===== src/rtl/oc_bus_pullup_model_pkg.sv =====
// Shared types and helpers for the open-collector bus termination model.
//   line_state_t : per-line resolved state (HIGH, LOW, RISE)
//   clog2_sat    : ceiling log2 that never returns less than 1
//   LOW_CNT_W    : width of the saturating per-line low-time counter
package cadr_term_pkg;

  typedef enum logic [1:0] {
    LS_HIGH,
    LS_LOW,
    LS_RISE
  } line_state_t;

  localparam int unsigned LOW_CNT_W = 16;

  // Ceiling log2 with a floor of 1, so that a counter sized by it always
  // has at least one bit.
  function automatic int unsigned clog2_sat(input int unsigned value);
    int unsigned w;
    w = 1;
    for (int unsigned i = 1; i < 32; i++) begin
      if ((32'd1 << w) < value) w = w + 1;
    end
    return w;
  endfunction

endpackage


===== src/rtl/oc_bus_pullup_model_line.sv =====
// One terminated open-collector line: HIGH/LOW/RISE state machine with an
// RC rise-time counter, plus a saturating low-time counter and sticky flag.
//   clk, reset_n : clock, asynchronous active-low reset
//   pull         : 1 = at least one driver pulls this line low
//   stuck_clr    : zero the stuck flag and low-time counter
//   level        : registered line level (state == HIGH)
//   rising       : registered rise-in-progress (state == RISE)
//   stuck        : set when the line has been low STUCK_CYCLES edges
module oc_line_pullup
  import cadr_term_pkg::*;
#(
  parameter int unsigned RISE_CYCLES  = 2,
  parameter int unsigned STUCK_CYCLES = 64
) (
  input  logic clk,
  input  logic reset_n,
  input  logic pull,
  input  logic stuck_clr,
  output logic level,
  output logic rising,
  output logic stuck
);

  localparam int unsigned RW = clog2_sat(RISE_CYCLES + 1);
  localparam logic [RW-1:0] RISE_LOAD = RW'(RISE_CYCLES - 1);
  localparam logic [LOW_CNT_W-1:0] STUCK_LIM = LOW_CNT_W'(STUCK_CYCLES);

  line_state_t state, state_next;
  logic [RW-1:0] rise_cnt, rise_cnt_next;
  logic [LOW_CNT_W-1:0] low_cnt, low_cnt_next, low_inc;
  logic stuck_q, stuck_next;

  always_ff @(posedge clk or negedge reset_n) begin
    if (!reset_n) begin
      state    <= LS_HIGH;
      rise_cnt <= '0;
      low_cnt  <= '0;
      stuck_q  <= 1'b0;
    end else begin
      state    <= state_next;
      rise_cnt <= rise_cnt_next;
      low_cnt  <= low_cnt_next;
      stuck_q  <= stuck_next;
    end
  end

  always_comb begin
    state_next    = state;
    rise_cnt_next = rise_cnt;
    unique case (state)
      LS_HIGH: begin
        if (pull) state_next = LS_LOW;
      end
      LS_LOW: begin
        if (!pull) begin
          state_next    = LS_RISE;
          rise_cnt_next = RISE_LOAD;
        end
      end
      LS_RISE: begin
        // A re-pull aborts the rise so the line never pulses high.
        if (pull) begin
          state_next    = LS_LOW;
          rise_cnt_next = '0;
        end else if (rise_cnt == '0) begin
          state_next = LS_HIGH;
        end else begin
          rise_cnt_next = rise_cnt - 1'b1;
        end
      end
      default: state_next = LS_HIGH;
    endcase
  end

  always_comb begin
    low_inc      = (low_cnt == '1) ? low_cnt : low_cnt + 1'b1;
    low_cnt_next = low_cnt;
    stuck_next   = stuck_q;
    // Clear takes priority over a set landing on the same edge.
    if (stuck_clr) begin
      low_cnt_next = '0;
      stuck_next   = 1'b0;
    end else if (pull) begin
      low_cnt_next = low_inc;
      if (low_inc >= STUCK_LIM) stuck_next = 1'b1;
    end else begin
      low_cnt_next = '0;
    end
  end

  assign level  = (state == LS_HIGH);
  assign rising = (state == LS_RISE);
  assign stuck  = stuck_q;

endmodule


===== config.mk =====
export PLATFORM = asap7
export DESIGN_NAME = oc_line_pullup
export DESIGN_NICKNAME = d
export VERILOG_FILES = /design/src/rtl/oc_bus_pullup_model_pkg.sv /design/src/rtl/oc_bus_pullup_model_line.sv
export SDC_FILE = /design/constraint.sdc
export NUM_CORES = 1
export LEC_CHECK = 0
export BUFFER_PORTS_ARGS = -buffer_cell BUFx2_ASAP7_75t_R
export CAP_MARGIN = 20
export CORE_ASPECT_RATIO = 1.1
export CORE_MARGIN = 1.2
export CORE_UTILIZATION = 60
export CORNER = WC
export CTS_BUF_LIST = BUFx8_ASAP7_75t_R BUFx16f_ASAP7_75t_R
export CTS_CLUSTER_DIAMETER = 40
export DETAILED_ROUTE_END_ITERATION = 12
export PLACE_DENSITY_LB_ADDON = 0.3
export SLEW_MARGIN = 10
export SYNTH_ARGS = -nofsm -noshare
export SYNTH_HDL_FRONTEND = slang
export SYNTH_SLANG_ARGS = --single-unit
export TNS_END_PERCENT = 5

===== constraint.sdc =====
# times in ps, capacitances in fF
create_clock -name clk -period 460 [get_ports clk]
set_input_delay 69 -clock clk [delete_from_list [all_inputs] [get_ports clk]]
set_output_delay 69 -clock clk [all_outputs]
set_load 1 [all_outputs]

* After elaboration in Yosys (flattened, before gate mapping) *
Index checks and enable logic that the tools add are counted.

storage, ports and cells
  register bits = 21

operators by class
  reductions and logical operators = 8
  multiplexer cells = 15
  equality and inequality tests = 7
  magnitude comparators = 1
  $add $sub $neg = 2

operators by type and width
  operator                                                                               count
  16-bit two-way mux                                                                     3
  16-bit by 1-bit adder with 16-bit output (second input constant)                       1
  16-bit == test (second input constant)                                                 1
  16-bit by 7-bit greater-or-equal comparator with 1-bit output (second input constant)  1
  2-bit two-way mux                                                                      7
  2-bit one-hot mux with 3 select lines                                                  1
  3-bit AND reduction                                                                    2
  2-bit nonzero test                                                                     3
  2-bit zero test                                                                        2
  2-bit != test (second input constant)                                                  2
  2-bit one-hot mux with 2 select lines                                                  1
  1-bit two-way mux                                                                      3
  3-bit by 2-bit != test with 1-bit output (second input constant)                       1
  3-bit != test (second input constant)                                                  1
  2-bit by 1-bit == test with 1-bit output (second input constant)                       1
  2-bit == test (second input constant)                                                  1
  2-bit AND reduction                                                                    1
  2-bit by 1-bit subtractor with 2-bit output (second input constant)                    1

* Logic depth before layout (Yosys ltp) *
Gate-level depths: netlist of run 1.

  word-level depth = 6
  gate-level depth with buffers = 7
  gate-level depth less buffers = 5

* Worst setup path before layout of run 1 *
Ideal clock, no wire load.

  kind = reg-to-reg
  from = reg low_cnt[6]
  to = reg stuck_q (netlist: stuck)
  slack = 27.1 ps
  cell stages (with the launch flop) = 7
  arrival = 398.3 ps
  library setup time = 34.6 ps
  cells stage by stage = DFFASRHQNx1 > OR4x1 > BUFx6f > OR4x1 > XOR2x2 > AO21x1 > OA31x2

between the ends
  cells in the longest elaborated chain, start to end = 5

RTL lines
  element                                                                            RTL line                        RTL
  start, declared                                                                    oc_bus_pullup_model_line.sv:30  logic [LOW_CNT_W-1:0] low_cnt, low_cnt_next, low_inc;
  start signal, assigned                                                             oc_bus_pullup_model_line.sv:42  low_cnt <= low_cnt_next;
  16-bit by 1-bit adder with 16-bit output / 16-bit == test (equally long branches)  oc_bus_pullup_model_line.sv:76  low_inc = (low_cnt == '1) ? low_cnt : low_cnt + 1'b1;
  16-bit two-way mux (*)                                                             oc_bus_pullup_model_line.sv:76
  16-bit by 7-bit greater-or-equal comparator with 1-bit output (*)                  oc_bus_pullup_model_line.sv:85  if (low_inc >= STUCK_LIM) stuck_next = 1'b1;
  2-bit nonzero test (no source line) (*)                                            n/a
  2-bit AND reduction (no source line) (*)                                           n/a
  end signal, assigned                                                               oc_bus_pullup_model_line.sv:43  stuck_q <= stuck_next;
  end, declared                                                                      oc_bus_pullup_model_line.sv:31  logic stuck_q, stuck_next;

Mark *: on every way between the ends. The rest lies on a longest branch, timed or not.
A chain may end at the register's enable or synchronous reset.

* Worst setup path after layout of run 1 *
  from = reg low_cnt[3]
  to = reg stuck_q (netlist: stuck)

Same word-level chain as after synthesis.

==> metrics.txt, run 1 <==
fraction of registers with async set/reset 1.00; Setup Fix Bufs, Post-CTS 0; Max Cap Viol 0; Crit Path Max Fanout 9; DR vias 1249; Distinct cells, synth 26; R2R depth 6; Inst Count DP 202; clock share of power 0.460; DP Area around 22 um2; synthesized area per cell 0.145 um2; f_max approximately 2.3 GHz; Detailed Route WL 309 um; outcome finished clean; Tot Pwr 0.0668 mW; detailed placer's ending HPWL 228 um; Max Slew Vio Count 0; die area 64.2 um2; CTS resizes 0; Die H 8.29 um; Mapped Cells 130; Core Area between 30 and 40 um2; RePlAce Congestion 0.487; post-synthesis xor/xnor area fraction 0.0509; Setup CP Type register to register; Finished Layout Cells 206; Synth top area share 0.421; PnR worst setup slack 20.3 ps; #FFs+latches synth 21; post-route design area approximately 22 um2; Final Hold Fails 0; n_diodes 0; most numerous cell in the Yosys netlist DFFASRHQNx1; Psw 0.0188 mW; final core area utilization 0.741; CTS max path bufs 2; Compound-Gate Fraction of Synth Area 0.224; R2R Setup Slk 20 ps; Worst VDD drop 2.58 mV; dpl ws 24.1 ps; DR WL/cell 1.50 um; synthesized area 18.9 um2; Data required, critical path 496 ps; Gate power share 0.132; startpoint types register; Sink Count 21; Pre-antenna DRT Iters 2; Setup crit end stuck$_DFFE_PN0P_; internal power 0.0478 mW; crit path from low_cnt[3]$_DFF_PN0_; largest net degree at the start of global routing 22; fin crit share 0.956; Top FF cell, synth DFFASRHQNx1; Clock Root Buffer BUFx8; Final setup viols 0; Rel. slew slack 0.565; Sw Share 0.282; number of core rows 21; GR Util All Layers 0.0645; Reg2Reg Launch Point low_cnt[3]$_DFF_PN0_; H-tree Lvls 1; Worst Skew 3.58 ps; Post-CTS Hold Fix Bufs 0; first-pass GRT wire length 524 um; Adder-Cell Fraction of Synth Area 0; # fillers roughly 150; DR DRC count 0; largest family of logic cells by synthesized area simple AND/OR/NAND/NOR gates; Seq/Total Area, Yosys 0.421; post-route ant nets 0; GR Overflow Total 0; Starting DRT DRC Count 9; worst min-delay path class primary input to asynchronous set/reset pin; Simple-Gate Fraction of Synth Area 0.235; Via-to-Cell Ratio 6.06; die width slightly below 8 um; critical path endpoint category register; Initial Util 0.630; I/O pins 7; Min Hold Slack 22.5 ps; layout cell share with drive strength beyond 1 0.378; Area contributors post-synth DFFASRHQNx1 (42%), OA21x2 (6.5%), AND2x2 (5.1%); largest area contributor in the netlist DFFASRHQNx1; setup TNS 0 ps; Crit Reg-Reg Endpoint stuck$_DFFE_PN0P_; RSZ-0062 raised after global routing no; latest clock arrival within the worst-skew pair between 60 and 70 ps; port bufs 6; YS warnings 1; Flop pwr share 0.408; Syn-to-layout area delta 17.5%; Final min period 440 ps; Slew @ Worst Pin 139 ps; CP arrival 476 ps; Post-synth top cells DFFASRHQNx1 (21), OA21x2 (12), AND2x2 (11); vias in the first global route 1209; CTS buffer count 3; pwr dens 3010 nW/um2; Reg clk slew, reported paths 23 ps; Static Leak approximately 230 nW; TritonCTS clock tree done; Net count, final ~170
-- worst min path at each step --
| stage | startpoint | cells after the start | endpoint |
|---|---|---|---|
| 3_5_place_dp | rise_cnt[1]$_DFFE_PN0P_ | 1 | rise_cnt[1]$_DFFE_PN0P_ |
| 2_1_floorplan | reset_n | 0 | low_cnt[0]$_DFF_PN0_ |
| 5_1_grt | reset_n | 1 | low_cnt[14]$_DFF_PN0_ |
| 3_3_place_gp | rise_cnt[1]$_DFFE_PN0P_ | 1 | rise_cnt[1]$_DFFE_PN0P_ |
| 4_1_cts | reset_n | 1 | low_cnt[12]$_DFF_PN0_ |
| 6_report | reset_n | 1 | low_cnt[14]$_DFF_PN0_ |
-- placed cells by master, fill, tap and decap left out, types with 2 or more instances in the layout --
master,n
DFFASRHQNx1,21
AND2x2,11
NOR3x1,2
BUFx8,3
NAND2x1,6
OR4x1,9
NOR2x1,7
OR3x1,4
OA211x2,3
AND3x1,2
OAI21x1,6
OA21x2,12
AOI21x1,2
TIEHIx1,21
INVx1,11
OR2x2,4
AO21x1,7
OA31x2,3
XNOR2x2,2
XOR2x2,4
AOI211x1,2
BUFx2,18
-- final cells by class --
| class | instances | area [um2] | share of cell area |
|---|---|---|---|
| inverter | 10 | 0.437 | 0.0197 |
| tie | 21 | 0.919 | 0.0413 |
| multi-input combinational | 89 | 9.65 | 0.434 |
| sequential | 21 | 7.96 | 0.358 |
| clock inverter | 1 | 0.0437 | 0.00197 |
| timing repair buffer | 19 | 1.46 | 0.0656 |
| tap | 42 | 1.22 | 0.0551 |
| clock buffer | 3 | 0.525 | 0.0236 |
-- metal layers --
layer	track usage	share of wire	routed length [um]	up-vias
M7	0	0	0	-
M6	0	0	0	0
M5	0.0237	0.023	7	0
M4	0.0117	0.058	18	8
M3	0.140	0.54	168	52
M2	0.138	0.37	115	696
M1	-	-	-	493
-- power by group through the flow --
stage	Sequential, mW	Combinational (mW)	Clock, mW
2_1_floorplan	0.0279	0.00657	0
3_5_place_dp	0.0279	0.00879	0
6_report	0.0273	0.00883	0.0307
3_3_place_gp	0.0278	0.00864	0
4_1_cts	0.0273	0.00883	0.0309
5_1_grt	0.0273	0.00946	0.0325
-- sequential cells by signal (all words and copies together) (netlist names) --
name and flops:
stuck 1, state 2, rise_cnt 2, low_cnt 16
-- critical path: stages, from the launching register on --
cell,delay (ps)
DFFASRHQNx1,98
OR4x1,101
BUFx2,67
OA31x2,42
AO21x1,42
NAND2x1,21
OA31x2,40
-- cell families (layout without fill, tap and decap cells) --
| family | Yosys count | count (layout) |
|---|---|---|
| other | 1 | 21 |
| AOI/OAI and AO/OA | 36 | 36 |
| xor gates and xnor gates | 6 | 6 |
| DFF | 21 | 21 |
| buffers and inverters | 19 | 33 |
| and+or+nand+nor | 47 | 47 |
Note: power is estimated with default switching activity, not from simulation.
==> inputs of run 2 (changes only) <==
- SKIP_LAST_GASP: not set -> 1
- clock period: 460 -> 435 ps (I/O delays scaled with it)
==> metrics.txt, run 2 (synthesized netlist as in run 1, its figures left out) <==
commonest cells after routing, fill and taps aside BUFx2 (22), DFFASRHQNx1 (21), TIEHIx1 (21); Final setup viols 0 (unchanged); number of core rows 21 (unchanged); Top reg by flops low_cnt; fin crit share 0.966 (+0.0100); max reg flops 16 (unchanged); commonest non-fill, non-tap cell in the layout BUFx2; Post-CTS Hold Fix Bufs 0 (unchanged); Reg clk slew, reported paths 23 ps (about the same); vias in the first global route 1209 (unchanged); Detailed Route WL 318 um (+2.9%); CTS max path bufs 2 (unchanged); Inst Count DP 206 (+2.0%); Setup CP Type register to register; RSZ-0062 raised after global routing no; port bufs 6 (unchanged); dpl ws 6.40 ps (-17.7 ps); first-pass GRT wire length 535 um (+2.1%); outcome finished clean; Max Cap Viol 0 (unchanged); Sink Count 21 (unchanged); Crit Path Max Fanout 8 (-1); Min Hold Slack 20.8 ps (-1.64 ps); PnR worst setup slack 14.8 ps (-5.46 ps); pwr dens 3180 nW/um2 (+5.8%); Setup Fix Bufs, Post-CTS 0 (unchanged); Slew @ Worst Pin 139 ps (-0.447 ps); CTS buffer count 3 (unchanged); Pre-antenna DRT Iters 3 (+1); Via-to-Cell Ratio 6.24 (+3.0%); RePlAce Congestion 0.480 (-1.5%); die width 7.75 um (unchanged); DR vias 1311 (+5.0%); DR WL/cell 1.51 um (+0.95%); latest clock arrival within the worst-skew pair 64 ps (about the same); Initial Util 0.630 (unchanged); die area 64.2 um2 (unchanged); Worst VDD drop 2.70 mV (+4.8%); Core Area 30.0 um2 (unchanged); GR Overflow Total 0 (unchanged); largest net degree at the start of global routing 22 (unchanged); worst min-delay path class primary input to asynchronous set/reset pin; post-route ant nets 0 (unchanged); Static Leak 238 nW (+2.0%); setup TNS 0 ps (unchanged); biggest regs low_cnt (16), rise_cnt (2), state (2); Data required, critical path 471 ps (-25 ps); Final Hold Fails 0 (unchanged); H-tree Lvls 1 (unchanged); critical path endpoint category register; DR DRC count 0 (unchanged); Worst Skew 2.65 ps (-0.937 ps); layout cell share with drive strength beyond 1 0.405 (+0.0267); Net count, final 173 (+2.4%); Syn-to-layout area delta 18.9%; Finished Layout Cells 210 (+1.9%); Clock Root Buffer BUFx8; Rel. slew slack 0.566 (+0.00140); Crit path largest cell delay 96 ps (-6 ps); detailed placer's ending HPWL 247 um (+8.4%); CP Cell Sequence OR4x2 > OR4x1 > XOR2x2 > AO21x1 > OA31x2; TritonCTS clock tree done; n_diodes 0 (unchanged); CP arrival 456 ps (-20 ps); startpoint types register; Critical-path top delay cell OR4x2; Die H 8.29 um (unchanged); Starting DRT DRC Count 32 (+23); f_max 2.38 GHz (+4.7%); GR Util All Layers 0.0659 (+0.00138); CTS resizes 0 (unchanged); Max Slew Vio Count 0 (unchanged); Final min period 420 ps (-19.5 ps); I/O pins 7 (unchanged)
## run 2: cell count changes in the layout (fill, tap and decap cells not counted), sizes merged
cell,before,now
BUF,22,26
## run 2: cell type report
class | count | area, um2
Timing Repair Buffer | 23 | 1.69
Fill cell | 152 | 7.52
Inverter | 10 | 0.437
Multi-Input combinational cell | 89 | 9.67
Tap cell | 42 | 1.22
Tie cell | 21 | 0.919
Clock inverter | 1 | 0.0583
Sequential cell | 21 | 7.96
Clock buffer | 3 | 0.525
## run 2: through the flow
step                      total power [mW]   util  instance area [um2]
after detailed placement            0.0389  0.729                 21.9
after CTS                           0.0714  0.749                 22.5
after global routing                0.0738  0.749                 22.5
after floorplan                     0.0364      -                 19.8
final                               0.0715  0.749                 22.5
after global placement              0.0386  0.729                 21.9
## run 2: report_power, final
group	internal, mW	switching (mW)	total (mW)
clock	0.0188	0.0143	0.0332
combinational	0.00400	0.00534	0.00952
sequential	0.0278	0.00100	0.0288
## run 2: routing by layer
| layer | wire length [um] | track usage |
|---|---|---|
| M7 | 0 | 0 |
| M6 | 0 | 0 |
| M5 | 6 | 0.0204 |
| M4 | 22 | 0.0124 |
| M3 | 176 | 0.147 |
| M2 | 112 | 0.139 |
## run 2: final timing paths
check | slack, ps | startpoint | depth (start not counted) | end
worst max-delay path | 15 | low_cnt[2]$_DFF_PN0_ | 5 | stuck$_DFFE_PN0P_
worst min-delay path | 21 | reset_n | 1 | low_cnt[12]$_DFF_PN0_
worst max register to register | 15 | low_cnt[2]$_DFF_PN0_ | 5 | stuck$_DFFE_PN0P_
worst min register to register | 93 | rise_cnt[1]$_DFFE_PN0P_ | 1 | rise_cnt[1]$_DFFE_PN0P_
max in group asynchronous | 383 | reset_n | 1 | low_cnt[0]$_DFF_PN0_
min in group clk | 38 | pull | 2 | state[1]$_DFFE_PN0P_
## run 2: worst max-delay path, delay by kind of cell (launching register included)
kind	cells	cell delay (ps)
simple gates	2	171
flops	1	95
compound gates	2	66
xor+xnor	1	60
==> inputs of run 3 (changes only) <==
- CORE_MARGIN: 1.2 -> 1.5
==> metrics.txt, run 3 (synthesized netlist as in run 1, its figures left out) <==
outcome finished clean; Top reg by flops low_cnt; detailed placer's ending HPWL 247 um (about the same); critical path endpoint category register; port bufs 6 (unchanged); Setup Fix Bufs, Post-CTS 0 (unchanged); pwr dens 3140 nW/um2 (-1.4%); RSZ-0062 raised after global routing yes; Crit Path Max Fanout 8 (unchanged); Setup CP Type register to register; Max Cap Viol 0 (unchanged); Slew @ Worst Pin 143 ps (+3.98 ps); layout cell share with drive strength beyond 1 0.405 (unchanged); dpl ws 3.41 ps (-2.98 ps); WL M3 187 um (+6.3%); H-tree Lvls 1 (unchanged); number of core rows 21 (unchanged); Starting DRT DRC Count 45 (+41%); first-pass GRT wire length 540 um (+0.93%); DR vias 1280 (-2.4%); CTS max path bufs 2 (unchanged); Die H 8.89 um (+7.2%); Final min period 427 ps (+6.40 ps); max reg flops 16 (unchanged); Tot Pwr 0.0706 mW (-1.3%); I/O pins 7 (unchanged); latest clock arrival within the worst-skew pair 64 ps (about the same); Data required, critical path 472 ps (about the same); CTS buffer count 3 (unchanged); Post-CTS Hold Fix Bufs 0 (unchanged); Core Area 30.0 um2 (unchanged); Detailed Route WL 328 um (+3.1%); final core area utilization 0.750 (+0.000972); n_diodes 0 (unchanged); Reg clk slew, reported paths 22 ps (about the same); DR DRC count 0 (unchanged); WL M4 16 um (-27%); fin crit share 0.981 (+0.0147); RePlAce Congestion 0.517 (+7.7%); R2R Setup Slk 8 ps (-6 ps); Static Leak 237 nW (-0.17%); DR WL/cell 1.56 um (+3.1%); crit path from low_cnt[2]$_DFF_PN0_; PnR worst setup slack 8.44 ps (-6.40 ps); Pre-antenna DRT Iters 3 (unchanged); Net count, final 173 (unchanged); # fillers 158 (+3.9%); startpoint types register; GR Overflow Total 0 (unchanged); Worst VDD drop 3.42 mV (+27%); Via-to-Cell Ratio 6.10 (-2.4%); CP arrival 464 ps (+8 ps); Rel. slew slack 0.554 (-0.0124); TritonCTS clock tree done; largest net degree at the start of global routing 22 (unchanged); vias in the first global route 1221 (+0.99%); Final Hold Fails 0 (unchanged); biggest regs low_cnt (16), rise_cnt (2), state (2); worst min-delay path class primary input to asynchronous set/reset pin; commonest cells after routing, fill and taps aside BUFx2 (23), DFFASRHQNx1 (21), TIEHIx1 (21); die width 8.35 um (+7.7%); die area 74.2 um2 (+16%); M2 Wirelength 118 um (+5.4%); f_max 2.34 GHz (-1.5%); Reg2Reg Launch Point low_cnt[2]$_DFF_PN0_; GR Util All Layers 0.0573 (-0.00858); Sink Count 21 (unchanged); Worst Skew 2.32 ps (-0.329 ps); post-route ant nets 0 (unchanged); Final setup viols 0 (unchanged); Initial Util 0.630 (unchanged); commonest non-fill, non-tap cell in the layout BUFx2; Max Slew Vio Count 0 (unchanged); Clock Root Buffer BUFx8; Syn-to-layout area delta 19.0%
run 3: path summary, 6_finish.rpt:
path	to	depth (start not counted)
setup / recovery	stuck$_DFFE_PN0P_	5
hold / removal	low_cnt[13]$_DFF_PN0_	1
setup reg to reg	stuck$_DFFE_PN0P_	5
hold reg to reg	rise_cnt[1]$_DFFE_PN0P_	1
max in group asynchronous	low_cnt[6]$_DFF_PN0_	1
min in group clk	state[1]$_DFFE_PN0P_	2
run 3: metal layers:
layer,share of wire,vias to the layer above,global-route usage
M6,0,0,0
M7,0,-,0
M2,0.36,717,0.117
M1,-,501,-
M3,0.57,56,0.129
M5,0.018,0,0.0186
M4,0.049,6,0.0124
run 3: where the power goes:
group	internal, mW	switching, mW	total, mW
combinational	0.00400	0.00515	0.00934
sequential	0.0278	0.00101	0.0289
clock	0.0187	0.0137	0.0324
total	0.0505	0.0198	0.0706
run 3: critical path, stage by stage, from the launching register on:
cell	delay, ps
DFFASRHQNx1	95
OR4x2	99
OR4x1	75
XOR2x2	60
AO21x1	30
OA31x2	40
run 3: final cells by class:
type | count | area, um2 | share of cell area
Multi-Input combinational cell | 89 | 9.72 | 0.432
Clock buffer | 3 | 0.525 | 0.0233
Tie cell | 21 | 0.919 | 0.0408
Timing Repair Buffer | 23 | 1.68 | 0.0745
Clock inverter | 1 | 0.0437 | 0.00194
Tap cell | 42 | 1.22 | 0.0544
Sequential cell | 21 | 7.96 | 0.354
Inverter | 10 | 0.437 | 0.0194
run 3: per-stage QoR:
step,TNS [ps],cells,hold slack (ps),cell area [um2]
2_1_floorplan,0,150,37.0,19.8
3_3_place_gp,0,206,91.6,21.9
3_5_place_dp,0,206,92.0,21.9
4_1_cts,0,210,23.2,22.4
5_1_grt,-3.08,210,27.3,22.5
6_report,0,210,22.9,22.5
run 3: what timing repair did:
action | CTS | global route
setup endpoints to repair | 0 | 2
hold endpoints to repair | 0 | 0
resized for setup | 0 | 2
